`src/rtl/hazard_control_unit.sv`:
```
// Pipeline hazard control: load-use bubbles, multi-cycle mul/div holds,
// and branch flushes for a 5-stage in-order core. Control outputs are
// combinational in state and inputs; only the FSM state, the mul/div
// cycle counter, the timeout flag and the stall counter are registered.
module hazard_control_unit #(
  parameter int MD_MAX_CYCLES = 40,
  parameter int CNT_W         = 32
) (
  input  logic             clk,
  input  logic             rst_n,
  input  logic [4:0]       id_rs1,
  input  logic [4:0]       id_rs2,
  input  logic             id_uses_rs1,
  input  logic             id_uses_rs2,
  input  logic [4:0]       id_ex_rd,
  input  logic             id_ex_mem_read,
  input  logic             id_ex_muldiv,
  input  logic             md_done,
  input  logic             ex_branch_taken,
  output logic             md_start,
  output logic             pc_stall,
  output logic             if_id_stall,
  output logic             if_id_flush,
  output logic             id_ex_flush,
  output logic             ex_stall,
  output logic             md_timeout,
  output logic [CNT_W-1:0] stall_count
);

  typedef enum logic [1:0] {
    RUN     = 2'd0,
    LDSTALL = 2'd1,
    MDWAIT  = 2'd2
  } state_t;

  // Wide enough to hold MD_MAX_CYCLES itself.
  localparam int MDC_W = $clog2(MD_MAX_CYCLES + 1);

  state_t           state;
  state_t           state_nxt;
  logic [MDC_W-1:0] md_cnt;

  logic load_use;
  logic md_expired;
  logic set_timeout;

  // Un-gated control terms; reset gating is applied at the ports.
  logic c_md_start;
  logic c_pc_stall;
  logic c_if_id_stall;
  logic c_if_id_flush;
  logic c_id_ex_flush;
  logic c_ex_stall;

  // A load into x0 never produces a usable value, so it cannot cause a hazard.
  assign load_use = id_ex_mem_read && (id_ex_rd != 5'd0) &&
                    ((id_uses_rs1 && (id_rs1 == id_ex_rd)) ||
                     (id_uses_rs2 && (id_rs2 == id_ex_rd)));

  assign md_expired = (md_cnt == MDC_W'(MD_MAX_CYCLES));

  // Next-state and control decode; branch beats mul/div beats load-use.
  always_comb begin
    // NOTE: every output of this block gets a default first so no path can
    // leave a signal unassigned and infer a latch.
    state_nxt     = state;
    set_timeout   = 1'b0;
    c_md_start    = 1'b0;
    c_pc_stall    = 1'b0;
    c_if_id_stall = 1'b0;
    c_if_id_flush = 1'b0;
    c_id_ex_flush = 1'b0;
    c_ex_stall    = 1'b0;
    unique case (state)
      RUN: begin
        if (ex_branch_taken) begin
          c_if_id_flush = 1'b1;
          c_id_ex_flush = 1'b1;
        end else if (id_ex_muldiv) begin
          c_md_start    = 1'b1;
          c_pc_stall    = 1'b1;
          c_if_id_stall = 1'b1;
          c_ex_stall    = 1'b1;
          state_nxt     = MDWAIT;
        end else if (load_use) begin
          c_pc_stall    = 1'b1;
          c_if_id_stall = 1'b1;
          c_id_ex_flush = 1'b1;
          state_nxt     = LDSTALL;
        end
      end
      // The bubble is already in EX; let the dependent instruction go.
      LDSTALL: state_nxt = RUN;
      MDWAIT: begin
        if (md_done) begin
          state_nxt = RUN;
        end else if (md_expired) begin
          set_timeout = 1'b1;
          state_nxt   = RUN;
        end else begin
          c_pc_stall    = 1'b1;
          c_if_id_stall = 1'b1;
          c_ex_stall    = 1'b1;
        end
      end
      default: state_nxt = RUN;
    endcase
  end

  // Reset forces every control output low immediately, even mid-hold.
  assign md_start    = rst_n && c_md_start;
  assign pc_stall    = rst_n && c_pc_stall;
  assign if_id_stall = rst_n && c_if_id_stall;
  assign if_id_flush = rst_n && c_if_id_flush;
  assign id_ex_flush = rst_n && c_id_ex_flush;
  assign ex_stall    = rst_n && c_ex_stall;

  // FSM state and mul/div hold-cycle counter (the start cycle counts as 1).
  always_ff @(posedge clk or negedge rst_n) begin
    if (!rst_n) begin
      state  <= RUN;
      md_cnt <= '0;
    end else begin
      // NOTE: non-blocking assignments in clocked blocks so every register
      // samples pre-edge values regardless of statement order.
      state <= state_nxt;
      if (c_md_start)
        md_cnt <= MDC_W'(1);
      else if ((state == MDWAIT) && (state_nxt == MDWAIT))
        md_cnt <= md_cnt + MDC_W'(1);
      else
        md_cnt <= '0;
    end
  end

  // Sticky timeout flag; only reset clears it.
  always_ff @(posedge clk or negedge rst_n) begin
    if (!rst_n)
      md_timeout <= 1'b0;
    else if (set_timeout)
      md_timeout <= 1'b1;
  end

  // Saturating count of front-end stall cycles.
  always_ff @(posedge clk or negedge rst_n) begin
    if (!rst_n)
      stall_count <= '0;
    else if (pc_stall && (stall_count != {CNT_W{1'b1}}))
      stall_count <= stall_count + CNT_W'(1);
  end

endmodule

```
`config.mk`:
```
export PLATFORM = asap7
export DESIGN_NAME = hazard_control_unit
export DESIGN_NICKNAME = d
export VERILOG_FILES = /design/src/rtl/hazard_control_unit.sv
export SDC_FILE = /design/constraint.sdc
export NUM_CORES = 1
export LEC_CHECK = 0
export BUFFER_PORTS_ARGS = -buffer_cell BUFx2_ASAP7_75t_R
export CAP_MARGIN = 15
export CORE_UTILIZATION = 45
export CORNER = TC
export CTS_CLUSTER_SIZE = 30
export DETAILED_ROUTE_END_ITERATION = 16
export PLACE_DENSITY = 0.73
export SETUP_SLACK_MARGIN = 50.0
export SLEW_MARGIN = 20
export SYNTH_ARGS = -nofsm -noshare
export SYNTH_HDL_FRONTEND = slang
export SYNTH_SLANG_ARGS = --single-unit
```
`constraint.sdc`:
```
# times in ps, capacitances in fF
create_clock -name clk -period 425 [get_ports clk]
set_input_delay 42.5 -clock clk [delete_from_list [all_inputs] [get_ports clk]]
set_output_delay 42.5 -clock clk [all_outputs]
set_load 2 [all_outputs]
```
`asap7_excerpts/config.mk`:
```
# Excerpt of asap7/config.mk
# A value set with ?= is a default, which the design's own settings replace.
export DONT_USE_CELLS          = *x1p*_ASAP7* *xp*_ASAP7*
export DONT_USE_CELLS          += SDF* ICG*
export PLACE_DENSITY ?= 0.60
export MIN_ROUTING_LAYER       ?= M2
export MIN_CLK_ROUTING_LAYER   ?= M4
export MAX_ROUTING_LAYER       ?= M7
```
`asap7_excerpts/tech.lef`:
```
# Excerpt of asap7/lef/asap7_tech_1x_201209.lef
LAYER M2
  TYPE ROUTING ;
  DIRECTION HORIZONTAL ;
  WIDTH 0.018 ;
  PITCH 0.045 0.036 ;
END M2
LAYER M3
  TYPE ROUTING ;
  DIRECTION VERTICAL ;
  PITCH 0.036 ;
  WIDTH 0.018 ;
END M3
LAYER M4
  TYPE ROUTING ;
  DIRECTION HORIZONTAL ;
  PITCH 0.048 ;
  WIDTH 0.024 ;
END M4
LAYER M5
  TYPE ROUTING ;
  DIRECTION VERTICAL ;
  PITCH 0.048 ;
  WIDTH 0.024 ;
END M5
LAYER M6
  TYPE ROUTING ;
  DIRECTION HORIZONTAL ;
  PITCH 0.064 ;
  WIDTH 0.032 ;
END M6
LAYER M7
  TYPE ROUTING ;
  DIRECTION VERTICAL ;
  PITCH 0.064 ;
  WIDTH 0.032 ;
  TYPE ROUTING ;
  DIRECTION VERTICAL ;
END M7
# Excerpt of asap7/lef/asap7sc7p5t_28_R_1x_220121a.lef
SITE asap7sc7p5t
  CLASS CORE ;
  SIZE 0.054 BY 0.270 ;
END asap7sc7p5t
```
`asap7_excerpts/setRC.tcl`:
```
# Excerpt of asap7/setRC.tcl
# kohm/um and fF/um, for estimates until the routed wires are extracted.
set_layer_rc -layer M2 -resistance 4.62311E-02 -capacitance 1.84542E-01
set_layer_rc -layer M3 -resistance 3.63251E-02 -capacitance 1.53955E-01
set_layer_rc -layer M4 -resistance 2.03083E-02 -capacitance 1.89434E-01
set_layer_rc -layer M5 -resistance 1.93005E-02 -capacitance 1.71593E-01
set_layer_rc -layer M6 -resistance 1.18619E-02 -capacitance 1.76146E-01
set_layer_rc -layer M7 -resistance 1.25311E-02 -capacitance 1.47030E-01
set_wire_rc -signal -resistance 3.23151E-02 -capacitance 1.73323E-01
set_wire_rc -clock -resistance 5.13971E-02 -capacitance 1.44549E-01
```
`asap7_excerpts/cells.lib`:
```
/* Parts of the Liberty data used for synthesis and timing (excerpt, values as in the source). It
   holds, for a selection of cell families, the type with the most instances after synthesis (run
   1). Some cells of the worst setup path after synthesis (run 1) are included. Some of that path's
   arcs have their delay table, with only the index points near the path's slews and loads. Of an
   arc's conditions, only those that set its delay on the path are kept. The other tables are
   samples, cut to their first index points. All files have the units and conditions of the first.
   Everything else is left out. */
/* asap7/lib/NLDM/asap7sc7p5t_INVBUF_RVT_TT_nldm_220122.lib.gz */
library (asap7sc7p5t_INVBUF_RVT_TT_nldm_211120) {
  delay_model : table_lookup;
  capacitive_load_unit (1,ff);
  leakage_power_unit : "1pW";
  time_unit : "1ps";
  voltage_unit : "1V";
  nom_temperature : 25;
  nom_voltage : 0.7;
  operating_conditions (PVT_0P7V_25C) {
    process : 1;
    temperature : 25;
    voltage : 0.7;
  }
  cell (INVx1_ASAP7_75t_R) {
    area : 0.04374;
    leakage_power () {
      value : 51.1588;
    }
    pin (Y) {
      direction : output;
      function : "!A";
      max_capacitance : 46.08;
    }
    pin (A) {
      direction : input;
      capacitance : 0.619928;
      rise_capacitance : 0.619928;
      fall_capacitance : 0.619647;
    }
  }
}
/* asap7/lib/NLDM/asap7sc7p5t_SEQ_RVT_TT_nldm_220123.lib */
library (asap7sc7p5t_SEQ_RVT_TT_nldm_220123) {
  lu_table_template (delay_template_7x7) {
    variable_1 : input_net_transition;
    variable_2 : total_output_net_capacitance;
  }
  power_lut_template (passive_power_template_7x1) {
    variable_1 : input_transition_time;
  }
  cell (DFFASRHQNx1_ASAP7_75t_R) {
    area : 0.37908;
    leakage_power () {
      value : 288.555;
    }
    pin (QN) {
      direction : output;
      function : "IQN";
      max_capacitance : 46.08;
      timing () {
        related_pin : "CLK";
        timing_sense : non_unate;
        timing_type : rising_edge;
        cell_fall (delay_template_7x7) {
          index_1 ("5, 10, 20");
          index_2 ("1.44, 2.88, 5.76");
          values ( \
            "58.133, 67.2161, 80.6453", \
            "59.8579, 68.9454, 82.3745", \
            "63.2169, 72.3062, 85.7377" \
          );
        }
      }
    }
    pin (CLK) {
      direction : input;
      capacitance : 0.462899;
      rise_capacitance : 0.462899;
      fall_capacitance : 0.461096;
      internal_power () {
        when : "(!D * !RESETN * !SETN * !QN)";
        rise_power (passive_power_template_7x1) {
          index_1 ("5, 10, 20");
          values ( \
            "0.267014, 0.264108, 0.259228" \
          );
        }
      }
    }
    pin (D) {
      direction : input;
      capacitance : 0.561679;
      rise_capacitance : 0.561679;
      fall_capacitance : 0.558755;
    }
    pin (RESETN) {
      direction : input;
      capacitance : 0.73979;
      rise_capacitance : 0.73979;
      fall_capacitance : 0.737324;
    }
    pin (SETN) {
      direction : input;
      capacitance : 1.07945;
      rise_capacitance : 1.07724;
      fall_capacitance : 1.07945;
    }
    ff (IQN,IQNN) {
      clear : "!SETN";
      clocked_on : "CLK";
      next_state : "!D";
      preset : "!RESETN";
    }
  }
}
/* asap7/lib/NLDM/asap7sc7p5t_SIMPLE_RVT_TT_nldm_211120.lib.gz */
library (asap7sc7p5t_SIMPLE_RVT_TT_nldm_211120) {
  lu_table_template (delay_template_7x7_x1) {
    variable_1 : input_net_transition;
    variable_2 : total_output_net_capacitance;
  }
  cell (AND2x2_ASAP7_75t_R) {
    area : 0.08748;
    leakage_power () {
      value : 149.786;
    }
    pin (Y) {
      direction : output;
      function : "(A * B)";
      max_capacitance : 92.16;
    }
    pin (A) {
      direction : input;
      capacitance : 0.483326;
      rise_capacitance : 0.483326;
      fall_capacitance : 0.470103;
    }
    pin (B) {
      direction : input;
      capacitance : 0.526322;
      rise_capacitance : 0.526025;
      fall_capacitance : 0.526322;
    }
  }
  cell (OR3x1_ASAP7_75t_R) {
    area : 0.08748;
    pin (Y) {
      direction : output;
      function : "(A) + (B) + (C)";
      max_capacitance : 46.08;
      timing () {
        related_pin : "A";
        timing_sense : positive_unate;
        timing_type : combinational;
        cell_fall (delay_template_7x7_x1) {
          index_1 ("20, 40");
          index_2 ("1.44, 2.88, 5.76, 11.52");
          values ( \
            "33.2429, 39.1567, 49.4658, 68.614", \
            "38.7962, 44.7739, 55.0552, 74.2353" \
          );
        }
      }
      timing () {
        related_pin : "B";
        timing_sense : positive_unate;
        timing_type : combinational;
        cell_fall (delay_template_7x7_x1) {
          index_1 ("10, 20");
          index_2 ("0.72, 1.44, 2.88");
          values ( \
            "28.5706, 32.1562, 38.094", \
            "30.9661, 34.5532, 40.4876" \
          );
        }
      }
    }
    pin (A) {
      direction : input;
      capacitance : 0.591509;
      rise_capacitance : 0.591509;
      fall_capacitance : 0.589412;
    }
    pin (B) {
      direction : input;
      capacitance : 0.553062;
      rise_capacitance : 0.541743;
      fall_capacitance : 0.553062;
    }
    pin (C) {
      direction : input;
      capacitance : 0.553348;
      rise_capacitance : 0.540973;
      fall_capacitance : 0.553348;
    }
  }
  cell (OR4x1_ASAP7_75t_R) {
    area : 0.10206;
    leakage_power () {
      value : 88.8269;
    }
    pin (Y) {
      direction : output;
      function : "(A) + (B) + (C) + (D)";
      max_capacitance : 46.08;
    }
    pin (A) {
      direction : input;
      capacitance : 0.596175;
      rise_capacitance : 0.596175;
      fall_capacitance : 0.592498;
    }
    pin (B) {
      direction : input;
      capacitance : 0.551855;
      rise_capacitance : 0.541074;
      fall_capacitance : 0.551855;
    }
    pin (C) {
      direction : input;
      capacitance : 0.547777;
      rise_capacitance : 0.537029;
      fall_capacitance : 0.547777;
    }
    pin (D) {
      direction : input;
      capacitance : 0.567232;
      rise_capacitance : 0.554792;
      fall_capacitance : 0.567232;
    }
  }
  cell (OR5x1_ASAP7_75t_R) {
    area : 0.11664;
    pin (Y) {
      direction : output;
      function : "(A) + (B) + (C) + (D) + (E)";
      max_capacitance : 46.08;
      timing () {
        related_pin : "E";
        timing_sense : positive_unate;
        timing_type : combinational;
        cell_fall (delay_template_7x7_x1) {
          index_1 ("10, 20, 40, 80");
          index_2 ("0.72, 1.44, 2.88");
          values ( \
            "46.5301, 51.051, 58.3369", \
            "48.4148, 52.9409, 60.2208", \
            "51.6454, 56.1852, 63.4548", \
            "56.4926, 61.1164, 68.4875" \
          );
        }
      }
    }
    pin (A) {
      direction : input;
      capacitance : 0.516661;
      rise_capacitance : 0.516661;
      fall_capacitance : 0.515297;
    }
    pin (B) {
      direction : input;
      capacitance : 0.469667;
      rise_capacitance : 0.458156;
      fall_capacitance : 0.469667;
    }
    pin (C) {
      direction : input;
      capacitance : 0.468006;
      rise_capacitance : 0.456165;
      fall_capacitance : 0.468006;
    }
    pin (D) {
      direction : input;
      capacitance : 0.468636;
      rise_capacitance : 0.457041;
      fall_capacitance : 0.468636;
    }
    pin (E) {
      direction : input;
      capacitance : 0.505944;
      rise_capacitance : 0.493509;
      fall_capacitance : 0.505944;
    }
  }
  cell (XNOR2x1_ASAP7_75t_R) {
    area : 0.17496;
    pin (Y) {
      direction : output;
      function : "(A * B) + (!A * !B)";
      max_capacitance : 46.08;
      timing () {
        related_pin : "B";
        timing_sense : negative_unate;
        timing_type : combinational;
        when : "!A";
        cell_rise (delay_template_7x7_x1) {
          index_1 ("20, 40");
          index_2 ("0.72, 1.44, 2.88");
          values ( \
            "13.9732, 17.0987, 22.7931", \
            "17.5456, 21.2578, 27.8276" \
          );
        }
      }
    }
    pin (A) {
      direction : input;
      capacitance : 1.51956;
      rise_capacitance : 1.48636;
      fall_capacitance : 1.51956;
    }
    pin (B) {
      direction : input;
      capacitance : 1.51635;
      rise_capacitance : 1.50544;
      fall_capacitance : 1.51635;
    }
  }
  cell (XNOR2x2_ASAP7_75t_R) {
    area : 0.16038;
    leakage_power () {
      value : 236.537;
    }
    pin (Y) {
      direction : output;
      function : "(A * B) + (!A * !B)";
      max_capacitance : 92.16;
    }
    pin (A) {
      direction : input;
      capacitance : 0.972655;
      rise_capacitance : 0.968393;
      fall_capacitance : 0.972655;
    }
    pin (B) {
      direction : input;
      capacitance : 0.940348;
      rise_capacitance : 0.940348;
      fall_capacitance : 0.83577;
    }
  }
}
```
== Word-level counts from Yosys, hierarchy flattened ==
Cells that the tools add are included.
Storage, ports and cells
  register bits after elaboration: 41
  output and inout bits: 39
Operators by class
  $add $sub $neg: 2
  eq/ne operators: 6
  mux-type cells: 26
  reductions and logical operators: 14
Operator list (count)
  32-bit by 1-bit adder with 32-bit output, second input constant: 1
  32-bit != test, second input constant: 1
  1-bit two-way mux: 16
  6-bit two-way mux: 2
  1-bit logical AND: 11
  5-bit == test: 2
  2-bit two-way mux: 5
  6-bit by 1-bit adder with 6-bit output, second input constant: 1
  6-bit == test, second input constant: 1
  5-bit nonzero test: 1
  2-bit == test, second input constant: 2
  1-bit one-hot mux with 2 select lines: 2
  2-bit one-hot mux with 2 select lines: 1
  2-bit logical NOT: 1
  1-bit logical OR: 1

== Depth between registers and ports, before layout ==
Gate-level depths: netlist (run 1).
  word-level depth: 12
  mapped depth: 8
  depth with buffers taken out: 6

== Least setup slack after synthesis (run 1) ==
No wires, ideal clock.
  kind: flip-flop to flip-flop
  from: register stall_count[0]
  to: register stall_count[30]
  setup time: 26.8 ps
  arrival time: 317.1 ps
  required time: 398.2 ps
  setup slack: 81.2 ps
  stages on the path, launching flop included: 7
  clock period less this slack: 343.8 ps
  cells stage by stage: DFFASRHQNx1 -> OR5x1 -> OR3x1 -> OR3x1 -> OR5x1 -> OR3x1 -> XNOR2x1
On the way
  word-level cells in the longest chain between the ends: 2
  elaborated cells on any way between the ends: 3
  classes of those cells: 1 x add/sub; 1 x eq/ne; 1 x reduce/logical
Ends and longest elaborated chain
  from (decl): RTL line 27  | output logic [CNT_W-1:0] stall_count
  from (signal assigned): RTL line 149  | stall_count <= stall_count + CNT_W'(1);
  branches (longest 2 deep; another with 32-bit by 1-bit adder with 32-bit output)
Several ways; the timed one is not identified.
A chain may end at the register's enable or synchronous reset.

== Worst setup path in the final report (run 1) ==
  from: register md_cnt[2]
  to: output if_id_stall
On the way
  word-level cells in the longest chain between the ends: 5
Ends and longest elaborated chain
  from (decl): RTL line 41  | logic [MDC_W-1:0] md_cnt;
  from (signal assigned): RTL line 130  | md_cnt <= md_cnt + MDC_W'(1);
  6-bit == test: RTL line 60  | assign md_expired = (md_cnt == MDC_W'(MD_MAX_CYCLES));
  1-bit two-way mux: RTL line 97  | end else if (md_expired) begin
  1-bit two-way mux: RTL line 95  | if (md_done) begin
  1-bit one-hot mux with 2 select lines: RTL line 74  | unique case (state)
  1-bit logical AND: RTL line 113  | assign if_id_stall = rst_n && c_if_id_stall;
  to (decl): RTL line 22  | output logic if_id_stall,
No other way between the ends.

== The excerpt's cells in the synthesized netlist (run 1) ==
Cells by type
  DFFASRHQNx1: count 41, total area 15.542 µm²
  INVx1: count 39, total area 1.706 µm²
  XNOR2x2: count 38, total area 6.094 µm²
  OR4x1: count 21, total area 2.143 µm²
  OR3x1: count 21, total area 1.837 µm²
  OR5x1: count 10, total area 1.166 µm²
  AND2x2: count 10, total area 0.875 µm²
  XNOR2x1: count 1, total area 0.175 µm²
  other types (14): count 46, total area 4.330 µm²
  all cells: count 227, total area 33.869 µm²

== Slew, load and delay along the worst setup path after synthesis (run 1) ==
No wires, ideal clock.
Start of the path
  kind: flip-flop to flip-flop
  launch clock arrival: 0.0 ps
Arc by arc
  DFFASRHQNx1: arc CLK->QN, edge in and out rise->fall, input slew 0.0 ps, load 4.55 fF, cell delay 73.3 ps, arrival at the output 73.3 ps
  OR5x1: arc E->Y, edge in and out fall->fall, input slew 48.8 ps, load 1.65 fF, cell delay 58.4 ps, arrival at the output 131.6 ps
  OR3x1: arc C->Y, edge in and out fall->fall, input slew 23.2 ps, load 2.72 fF, cell delay 40.6 ps, arrival at the output 172.3 ps
  OR3x1: arc A->Y, edge in and out fall->fall, input slew 25.3 ps, load 3.39 fF, cell delay 42.5 ps, arrival at the output 214.7 ps
  OR5x1: arc E->Y, edge in and out fall->fall, input slew 29.5 ps, load 1.11 fF, cell delay 52.4 ps, arrival at the output 267.1 ps
  OR3x1: arc B->Y, edge in and out fall->fall, input slew 19.2 ps, load 1.99 fF, cell delay 36.6 ps, arrival at the output 303.7 ps
  XNOR2x1: arc B->Y, edge in and out fall->rise, input slew 20.5 ps, load 0.56 fF, cell delay 13.4 ps, arrival at the output 317.1 ps
At the end point
  arrival time: 317.1 ps
  required time: 398.2 ps
  setup slack: 81.2 ps

==> results.md, run 1 <==
| Metric | Reported |
|:---|:---|
| Upper clock frequency limit | 2780 MHz |
| Crit path cell chain | INVx1, OR5x1, AO32x1, AOI22x1, BUFx10, INVx2, BUFx2 |
| Cell with the most instances after synthesis | DFFASRHQNx1 |
| Fraction of registers with async set or reset after synthesis | 100% |
| Unrepaired setup endpoints after global routing | false |
| Number of iterations in the first detailed-routing pass | 2 |
| Final count of pins violating max slew | 0 |
| Share of power burned in the clock network | 28.2% |
| P&R area growth vs syn | 28.8% |
| Max layer used | M5 |
| Type of the setup path with the least slack | register to output port |
| Initial Utilization | 46.8% |
| Setup crit end kind | output port |
| Via count normalized by instance count | 6.14 |
| Number of ports placed on the die boundary | 62 |
| Share of the synthesized area in the top cell type | 45.9% |
| Average footprint of a synthesized cell | 0.149 sq um |
| Worst reg2reg path endpoint | stall_count[30] |
| Clock insertion delay at the later pin of the skew report | 53 ps |
| GRT Total Usage | 6.92% |
| Number of distinct library cells after synthesis | 22 |
| Placer congestion estimate | 0.519 |
| Number of global-route vias before repair | 2305 |
| Reg-to-reg slack, setup | 76 ps |
| Worst vdd ir | 1.66 mV |
| Number of storage elements in the synthesis netlist | 41 |
| Cell depth of the worst min-delay path | 3 |
| Result of the run | completed |
| Most area-hungry cell type in the Yosys netlist | DFFASRHQNx1 |
| Detailed Route WL | 642 um |
| Largest net degree at the start of global routing | 45 |
| DRC violation total after the first TritonRoute iteration | 57 |
| Leakage power summed over all cells | 34.7 nW |
| Top cells by area, synth | DFFASRHQNx1 46%, XNOR2x2 18%, OR4x1 6.3% |
| Detail Route Antenna Nets | 0 |
| Capture endpoint of the worst hold path | md_timeout |
| Fraction of layout instances using a drive strength above 1 | 42.9% |
| Worst Min Path Start | md_done |
| Wire length of the first global-routing pass | 1030 um |
| Cell at the root of the clock tree | BUFx2 |
| DR WL M3 | 305 um |
| Sequential share of power | 42.6% |
| CTS sink count | 41 |
| Reported max-cap violation count | 0 |
| R2R depth | 7 |
| Cell area reported after detailed placement | 41.6 sq um |
| Syn Std Cell Area | 33.9 sq um |
| Critical Path RT | 383 ps |
| Via count | 2498 |
| Total CTS buffers | 5 |
| Total of endpoints with negative setup slack in the final report | 0 |
| Detailed-routing wirelength on M2 | 230 um |
| Amount of wire on M4 after detailed routing | 61 um |
| Design area | 43.6 sq um |
| Highest-delay cell along the critical path | DFFASRHQNx1 |
| Measured slew at the worst slew-check pin | 133 ps |
| Total half-perimeter wirelength after legalization and detailed placement | 487 um |
| Seq/Total Area, Yosys | 45.9% |
| Remaining design rule violation count | 0 |
| Combinational cell fraction of total power | 29.1% |
| Pint | 0.000137 W |
| Port bufs | 61 |
| Warnings from Yosys | 1 |
| Buffers from clock root to sink, at most | 2 |
| Delay of the slowest critical-path stage | 67 ps |
| Fin Setup TNS | 0 ps |
| Switch share | 34.8% |
| Gr ovfl total | 0 |
| Die Area | 114 sq um |
| Data arrival time of the critical path | 317 ps |
| Hold Crit Class | input pin to register |
| Clock tree from TritonCTS | done |
| Worst clock skew | 5.29 ps |
| Antenna diode instance count | 0 |
| Final worst path period share | 84.6% |
| Clock-pin slew on the worst setup and hold paths | 37 ps |
| Placement Rows | 31 |
| Top flip-flop cell by instance count after synthesis | DFFASRHQNx1 |
| Die width | 10.7 um |
| Mapped Cells | 227 |
| PnR Total Power | 0.000210 W |
| DIE HEIGHT | 10.7 um |
| Core outline area | 72.3 sq um |
| Hold violation count in the final report | 0 |
| Reg-to-Reg Start | stall_count[1] |
| Mean routed wirelength per cell | 1.58 um |
| Biggest fanout along the worst timing path | 8 |
| Relative max-transition margin | 58.4% |
| Clock period minus worst slack | 360 ps |
| Net Switching | 0.0000729 W |
| Total power density per cell area | 4800 nW/um^2 |
| Worst setup path startpoint | md_cnt[2] |
| Number of H-tree levels | 2 |
| Launching element type of the critical path | register |
| Commonest cells post-synth | 41 x DFFASRHQNx1, 39 x INVx1, 38 x XNOR2x2 |
| Post-layout net count | 367 |
## state kept, by name (all words and copies together) (netlist names)
register	count
state	2
stall_count	32
md_timeout	1
md_cnt	6
## critical path, delay by kind of cell, from the launching register on
family	cells	cell delay [ps]
simple gates	1	55
compound gates	2	67
flops	1	67
buf+inv	4	72
## kinds of logic after synthesis
family	count (synthesis)	synth area share [%]
simple gates	87	24.5
buf+inv	48	6.97
xor+xnor	41	19.5
flops	41	45.9
compound gates	9	3.01
other cells	1	0.129
## cell type report
cell class	count	area, sq um
Clock buffer	7	0.612
Clock inverter	1	0.0729
Fill cell	413	28.7
Inverter	39	1.72
Multi-Input combinational cell	137	15.9
Sequential cell	41	15.5
Tap cell	62	1.81
Tie cell	41	1.79
Timing Repair Buffer	79	6.17
## worst max path at each step
stage | end | slack [ps] | cells after the start
5_1_grt | if_id_stall | 51 | 7
3_3_place_gp | stall_count[30] | 74 | 7
3_5_place_dp | stall_count[30] | 66 | 7
6_report | if_id_stall | 65 | 7
4_1_cts | pc_stall | 50 | 6
2_1_floorplan | stall_count[30] | 81 | 6
## through the flow
step / std cells / setup slack [ps] / hold WS, ps / utilization (%)
floorplan: 267 / 81.2 / 21.3 / -
global placement: 385 / 74.2 / 56.1 / 57.5
detailed placement: 385 / 66.0 / 55.3 / 57.5
CTS: 396 / 50.1 / 4.61 / 59.0
global route: 407 / 51.1 / 1.75 / 60.3
finish: 407 / 65.3 / 6.76 / 60.3
## power groups by stage
stage / Sequential, W / Clock (W) / Combinational, W
after CTS: 0.0000904 / 0.0000601 / 0.0000562
after global routing: 0.0000899 / 0.0000636 / 0.0000646
final: 0.0000893 / 0.0000592 / 0.0000611
after global placement: 0.0000933 / 0 / 0.0000541
after detailed placement: 0.0000936 / 0 / 0.0000544
after floorplan: 0.0000923 / 0 / 0.0000371
## metal layers
metal / GRT usage [%] / vias up
M1: - / 942
M2: 15.4 / 1330
M3: 13.1 / 174
M4: 2.38 / 52
M5: 3.19 / 0
M6: 0 / 0
M7: 0 / -
## cell usage in the layout, fill, tap and decap left out, drive strengths merged
cell type and instances:
AO21 1, TIEHI 41, OAI21 3, BUF 86, OR2 8, DFFASRHQN 41, AND2 10, AO32 2
NAND2 5, NOR2 1, AOI22 1, XNOR2 39, XOR2 2, OR5 10, AND4 2, OR3 21
OR4 21, NOR3 1, INV 40, AND3 8, OA21 2
## repair_timing
action | 4_1_cts | 5_1_grt
pin swaps | 0 | 2
gates cloned | 0 | 1
endpoints found under the setup margin | 2 | 3
hold buffers | 0 | 0
setup buffers | 3 | 10
gates resized for setup | 4 | 2
(Power assumes the default switching activity.)
==> inputs of run 2 (changes only) <==
--- a/config.mk
+++ b/config.mk
@@ -5,6 +5,7 @@
 export SDC_FILE = /design/constraint.sdc
 export NUM_CORES = 1
 export LEC_CHECK = 0
+export ABC_AREA = 1
 export BUFFER_PORTS_ARGS = -buffer_cell BUFx2_ASAP7_75t_R
 export CAP_MARGIN = 15
 export CORE_UTILIZATION = 45
==> constraint.sdc (replaced) <==
# times in ps, capacitances in fF
create_clock -name clk -period 290 [get_ports clk]
set_input_delay 29 -clock clk [delete_from_list [all_inputs] [get_ports clk]]
set_output_delay 29 -clock clk [all_outputs]
set_load 2 [all_outputs]
==> run 2 against run 1 <==
The flow now finishes with violations (setup timing). Synthesized cell count increased by 56%. Critical path depth increased by 3. Largest power group is now combinational cells. Wire length increased by 43%. Largest cell class unchanged. First-iteration DRC count decreased by 26%. Core utilization increased by 2.7 points. Sequential share of layout area decreased by 10 points.
==> results.md, run 2 <==
| Metric | Reported |
|:---|:---|
| Result of the run | finished with violations |
| Violated checks | setup timing |
| Most common library cell in the layout ignoring fill and taps | NAND2x1 |
| Cell area reported after detailed placement | 56.4 sq um |
| Die Area | 144 sq um |
| Detailed Route WL | 919 um |
| Reported max-cap violation count | 0 |
| Via count normalized by instance count | 5.83 |
| Largest net degree at the start of global routing | 33 |
| Biggest fanout along the worst timing path | 3 |
| Detail Route Antenna Nets | 0 |
| Total of endpoints with negative setup slack in the final report | 35 |
| Reg-to-reg slack, setup | -30 ps |
| Mean routed wirelength per cell | 1.56 um |
| Average footprint of a synthesized cell | 0.128 sq um |
| Placer congestion estimate | 0.546 |
| Post-route worst hold slack | 2.45 ps |
| Fraction of registers with async set or reset after synthesis | 100% |
| Antenna diode instance count | 0 |
| Clock period minus worst slack | 335 ps |
| Top cells by area, synth | DFFASRHQNx1 34%, NAND2x1 15%, OAI21x1 9.6% |
| Min setup slack post-route | -45.3 ps |
| Top flip-flop cell by instance count after synthesis | DFFASRHQNx1 |
| Reg-to-Reg Start | md_cnt[2] |
| Mapped Cells | 353 |
| Hold Crit Class | input pin to asynchronous set/reset pin |
| Crit path cell chain | INVx2, OR4x1, NOR2x1, NOR2x2, NOR2x2, OAI21x1, NAND2x1, BUFx6f, INVx5, BUFx6f |
| Post-layout net count | 539 |
| CTS sink count | 41 |
| Total power density per cell area | 6250 nW/um^2 |
| Highest-delay cell along the critical path | DFFASRHQNx1 |
| Core outline area | 96.6 sq um |
| Data arrival time of the critical path | 306 ps |
| Total half-perimeter wirelength after legalization and detailed placement | 679 um |
| Seq/Total Area, Yosys | 34.5% |
| Number of H-tree levels | 2 |
| Fraction of layout instances using a drive strength above 1 | 36.6% |
| Clock tree from TritonCTS | done |
| Hold violation count in the final report | 0 |
| Max FFs per register | 32 |
| Share of the synthesized area in the top cell type | 34.5% |
| Final worst path period share | 116% |
| Wire length of the first global-routing pass | 1550 um |
| Die width | 12.0 um |
| GRT Total Usage | 8.07% |
| Most area-hungry cell type in the Yosys netlist | DFFASRHQNx1 |
| Remaining design rule violation count | 0 |
| Clock insertion delay at the later pin of the skew report | 57 ps |
| Worst vdd ir | 2.42 mV |
| Number of storage elements in the synthesis netlist | 41 |
| R2R depth | 13 |
| Syn Std Cell Area | 45.1 sq um |
| Most flop-heavy register | stall_count |
| Top Registers | stall_count (32), md_cnt (6), state (2) |
| Unrepaired setup endpoints after global routing | true |
| Crit-path leading delay family | simple AND/OR/NAND/NOR gates |
| Number of iterations in the first detailed-routing pass | 2 |
| Placement Rows | 36 |
| Launching element type of the critical path | register |
| Commonest cells post-synth | 76 x NAND2x1, 59 x INVx1, 41 x DFFASRHQNx1 |
| Clock-pin slew on the worst setup and hold paths | 43 ps |
| DRC violation total after the first TritonRoute iteration | 42 |
| Measured slew at the worst slew-check pin | 104 ps |
| P&R area growth vs syn | 35.1% |
| Initial Utilization | 46.7% |
| Setup crit end kind | output port |
| Worst clock skew | 6.66 ps |
| Relative max-transition margin | 67.6% |
| Leakage power summed over all cells | 54.4 nW |
| Upper clock frequency limit | 2980 MHz |
| Gr ovfl total | 0 |
| Warnings from Yosys | 1 |
| Cell at the root of the clock tree | BUFx2 |
| Via count | 3431 |
| Critical Path RT | 261 ps |
| Number of global-route vias before repair | 3372 |
| Worst reg2reg path endpoint | stall_count[26] |
| Worst path buffer plus inverter count | 4 |
| DIE HEIGHT | 12.0 um |
| Delay of the slowest critical-path stage | 70 ps |
| Design area | 60.9 sq um |
| Type of the setup path with the least slack | register to output port |
| Commonest non-fill, non-tap cells in the layout | 74 x NAND2x1, 63 x BUFx2, 55 x INVx1 |
| Total CTS buffers | 5 |
| Buffers from clock root to sink, at most | 2 |
| Final count of pins violating max slew | 0 |
| Port bufs | 61 |
| Cell with the most instances after synthesis | NAND2x1 |
| Number of ports placed on the die boundary | 62 |
| Number of distinct library cells after synthesis | 27 |
run 2: changes by cell type after synthesis, sizes merged, moves of 17 or more:
| cell | previous run | this run |
|---|---|---|
| XNOR2 | 39 | 6 |
| NOR2 | 1 | 34 |
| OAI21 | 3 | 37 |
| OR4 | 21 | 4 |
| NAND2 | 5 | 76 |
| OR3 | 21 | 4 |
| INV | 39 | 61 |
| XOR2 | 2 | 22 |
run 2: repair_timing:
item,CTS,global route
gates cloned,3,0
endpoints found under the hold margin,10,0
setup buffers,13,6
resized for setup,30,8
pin swaps,33,1
hold buffers,2,0
endpoints found under the setup margin,37,38
run 2: logic make-up (layout without fill, tap and decap cells):
group           Yosys count  count (layout)  synth area share, %
compound gates           59              59                 14.9
other cells               1              41               0.0970
xor+xnor                 28              28                 9.95
flops                    41              41                 34.5
buf+inv                  72             196                 8.18
simple gates            152             152                 32.4
run 2: worst max-delay path by stage:
stage | cells after the start | to | startpoint | slack (ps)
global route | 10 | pc_stall | md_cnt[2] | -56
floorplan | 9 | stall_count[13] | stall_count[3] | -35
detailed placement | 7 | stall_count[8] | stall_count[14] | -13
CTS | 10 | pc_stall | md_cnt[2] | -48
global placement | 9 | stall_count[20] | stall_count[21] | -7
finish | 10 | pc_stall | md_cnt[2] | -45
run 2: stage by stage:
step | setup WS, ps | setup TNS, ps | cells | power [W] | utilization [%]
after floorplan | -35.2 | -1050 | 393 | 0.000213 | -
after global placement | -7.37 | -193 | 557 | 0.000259 | 58.3
after detailed placement | -12.7 | -334 | 557 | 0.000260 | 58.3
after CTS | -47.5 | -738 | 583 | 0.000378 | 62.2
after global routing | -55.7 | -1180 | 589 | 0.000394 | 63.1
final | -45.3 | -844 | 589 | 0.000381 | 63.1
run 2: cell type report:
| type | instances | area (sq um) |
|---|---|---|
| clock buffers | 7 | 0.744 |
| clock inverters | 1 | 0.102 |
| fillers | 556 | 35.6 |
| inverters | 61 | 2.80 |
| multi-input cells | 239 | 26.1 |
| flip-flops and latches | 41 | 15.5 |
| well taps | 72 | 2.10 |
| tie cells | 41 | 1.79 |
| repair buffers | 127 | 11.8 |
run 2: routing by layer:
| layer | track usage [%] | vias up | wire [um] |
|---|---|---|---|
| M7 | 0 | - | 0 |
| M6 | 0 | 0 | 0 |
| M5 | 1.66 | 0 | 20 |
| M4 | 3.26 | 26 | 98 |
| M3 | 16.8 | 179 | 467 |
| M2 | 17.6 | 1860 | 332 |
| M1 | - | 1366 | - |
run 2: report_power, final:
part | internal (W) | total, W | leakage [nW] | switching [W]
combinational | 0.0000770 | 0.000157 | 47.5 | 0.0000800
sequential | 0.000111 | 0.000118 | 5.89 | 0.00000677
clock | 0.0000458 | 0.000106 | 1.01 | 0.0000605
total | 0.000234 | 0.000381 | 54.4 | 0.000147
==> inputs of run 3 (changes only) <==
--- a/config.mk
+++ b/config.mk
@@ -12,6 +12,7 @@
 export CORNER = TC
 export CTS_CLUSTER_SIZE = 30
 export DETAILED_ROUTE_END_ITERATION = 16
+export GPL_ROUTABILITY_DRIVEN = 0
 export PLACE_DENSITY = 0.73
 export SETUP_SLACK_MARGIN = 50.0
 export SLEW_MARGIN = 20
==> constraint.sdc (replaced) <==
# times in ps, capacitances in fF
create_clock -name clk -period 290 [get_ports clk]
set_input_delay 43.5 -clock clk [delete_from_list [all_inputs] [get_ports clk]]
set_output_delay 43.5 -clock clk [all_outputs]
set_load 5 [all_outputs]
==> run 3 against run 2 <==
The flow still finishes with violations (setup timing). Die area unchanged. Total power is 4.4% higher. Non-clock buffer count up 15. Final cell count is 2.4% higher. Global-route usage decreased by 0.31 points. Clock skew fell by 1.1 ps. Highest routed layer unchanged.
==> results.md, run 3 (synthesis results as in run 2) <==
| Metric | Reported |
|:---|:---|
| Largest net degree at the start of global routing | 35 |
| Max FFs per register | 32 |
| Data arrival time of the critical path | 293 ps |
| PnR Total Power | 0.000398 W |
| Post-layout net count | 554 |
| Number of ports placed on the die boundary | 62 |
| Number of H-tree levels | 2 |
| Antenna diode instance count | 0 |
| Fin Setup TNS | -741 ps |
| Detail Route Antenna Nets | 0 |
| Leakage power summed over all cells | 61.8 nW |
| Type of the setup path with the least slack | register to output port |
| Reported max-cap violation count | 0 |
| Layout Utilization | 66.4% |
| Biggest fanout along the worst timing path | 2 |
| Result of the run | finished with violations |
| Total CTS buffers | 5 |
| Top Registers | stall_count (32), md_cnt (6), state (2) |
| Worst clock skew | 5.58 ps |
| Via count normalized by instance count | 5.79 |
| Gr ovfl total | 0 |
| Worst reg2reg path endpoint | stall_count[0] |
| Remaining design rule violation count | 0 |
| Clock insertion delay at the later pin of the skew report | 54 ps |
| Number of iterations in the first detailed-routing pass | 2 |
| Clock-pin slew on the worst setup and hold paths | 34 ps |
| Critical Path RT | 247 ps |
| Launching element type of the critical path | register |
| Capture endpoint of the worst hold path | state[0] |
| Most common library cell in the layout ignoring fill and taps | BUFx3 |
| Reg-to-reg slack, setup | -26 ps |
| Total instance count after detailed placement | 557 |
| Buffers from clock root to sink, at most | 2 |
| Via count | 3489 |
| CTS sink count | 41 |
| Placement Rows | 36 |
| Die Area | 144 sq um |
| Initial Utilization | 46.7% |
| Core outline area | 96.6 sq um |
| Number of global-route vias before repair | 3393 |
| Worst vdd ir | 3.42 mV |
| Total of endpoints with negative setup slack in the final report | 34 |
| Final worst path period share | 116% |
| Clock tree from TritonCTS | done |
| Most flop-heavy register | stall_count |
| DRC violation total after the first TritonRoute iteration | 66 |
| Relative max-transition margin | 67.5% |
| Reg-to-Reg Start | md_cnt[2] |
| Unrepaired setup endpoints after global routing | true |
| Min setup slack post-route | -47.0 ps |
| Hold violation count in the final report | 0 |
| Detailed Route WL | 932 um |
| Commonest non-fill, non-tap cells in the layout | 74 x BUFx3, 60 x NAND2x1, 48 x BUFx2 |
| Hold Crit Class | input pin to register |
| Port bufs | 61 |
| Worst Min Path Start | id_ex_muldiv |
| Measured slew at the worst slew-check pin | 104 ps |
| Clock period minus worst slack | 337 ps |
| Upper clock frequency limit | 2970 MHz |
| Final count of pins violating max slew | 0 |
| P&R area growth vs syn | 42.2% |
| DIE HEIGHT | 12.0 um |
| Cell at the root of the clock tree | BUFx2 |
| Wire length of the first global-routing pass | 1500 um |
| Total half-perimeter wirelength after legalization and detailed placement | 673 um |
| Total power density per cell area | 6200 nW/um^2 |
| Mean routed wirelength per cell | 1.55 um |
| Setup crit end kind | output port |
| Cell depth of the worst min-delay path | 3 |
| Final std cells w/o fill | 603 |
| Die width | 12.0 um |
| Fraction of layout instances using a drive strength above 1 | 44.6% |
| Violated checks | setup timing |
| GRT Total Usage | 7.76% |
| R2R depth | 12 |
## run 3: changes by cell type in the layout (fill, tap and decap cells not counted), sizes merged
cell  before  now
INV       62   61
BUF      134  149
## run 3: power by group
group,switching [W],total [W],internal [W]
Clock,0.0000527,0.0000853,0.0000326
Combinational,0.000101,0.000195,0.0000936
Sequential,0.00000692,0.000118,0.000111
## run 3: how the worst max path moves through the flow
stage | end | cells past startpoint | slack [ps] | startpoint
after floorplan | stall_count[13] | 9 | -37 | stall_count[3]
after global placement | stall_count[15] | 7 | -13 | stall_count[14]
after detailed placement | stall_count[15] | 7 | -15 | stall_count[14]
after CTS | pc_stall | 9 | -49 | md_cnt[2]
after global routing | pc_stall | 9 | -62 | md_cnt[2]
final | ex_stall | 10 | -47 | md_cnt[2]
## run 3: what timing repair did
item / in CTS / in global routing
pin swaps: 11 / 37
endpoints found under the hold margin: 7 / 0
setup buffers: 15 / 17
hold buffers: 1 / 0
gates resized for setup: 55 / 52
setup endpoints to repair: 48 / 60
cloned: 5 / 1
## run 3: through the flow
step                      instance area, sq um  hold WS (ps)  worst slack (ps)
after floorplan                           47.1          22.3             -36.7
final                                     64.2          11.3             -47.0
after CTS                                 61.0          9.29             -49.2
after global placement                    56.5          54.2             -13.4
after detailed placement                  56.5          54.3             -15.2
after global routing                      64.2          9.42             -61.6
## run 3: per-layer routing
metal	track usage (%)	vias up	share of wire, %	wire length [um]
M4	2.47	38	8.7	81
M1	-	1395	-	-
M2	16.8	1876	37	343
M7	0	-	0	0
M5	1.91	0	3.2	30
M3	16.5	180	51	477
M6	0	0	0	0
## run 3: cell type report
cell class	instances	area, sq um
multi-input combinational	239	26.8
tap	72	2.10
sequential	41	15.5
tie	41	1.79
clock buffer	7	0.612
inverter	61	3.15
timing repair buffer	142	14.1
fill	523	32.4
## run 3: worst max-delay path, stage by stage, from the launching register on
cell,delay [ps]
DFFASRHQNx1,70
INVx2,11
OR4x1,36
NOR2x1,21
NOR2x2,17
NOR2x2,15
INVx2,12
NAND2x2,12
BUFx3,22
INVx3,6
BUFx6f,18
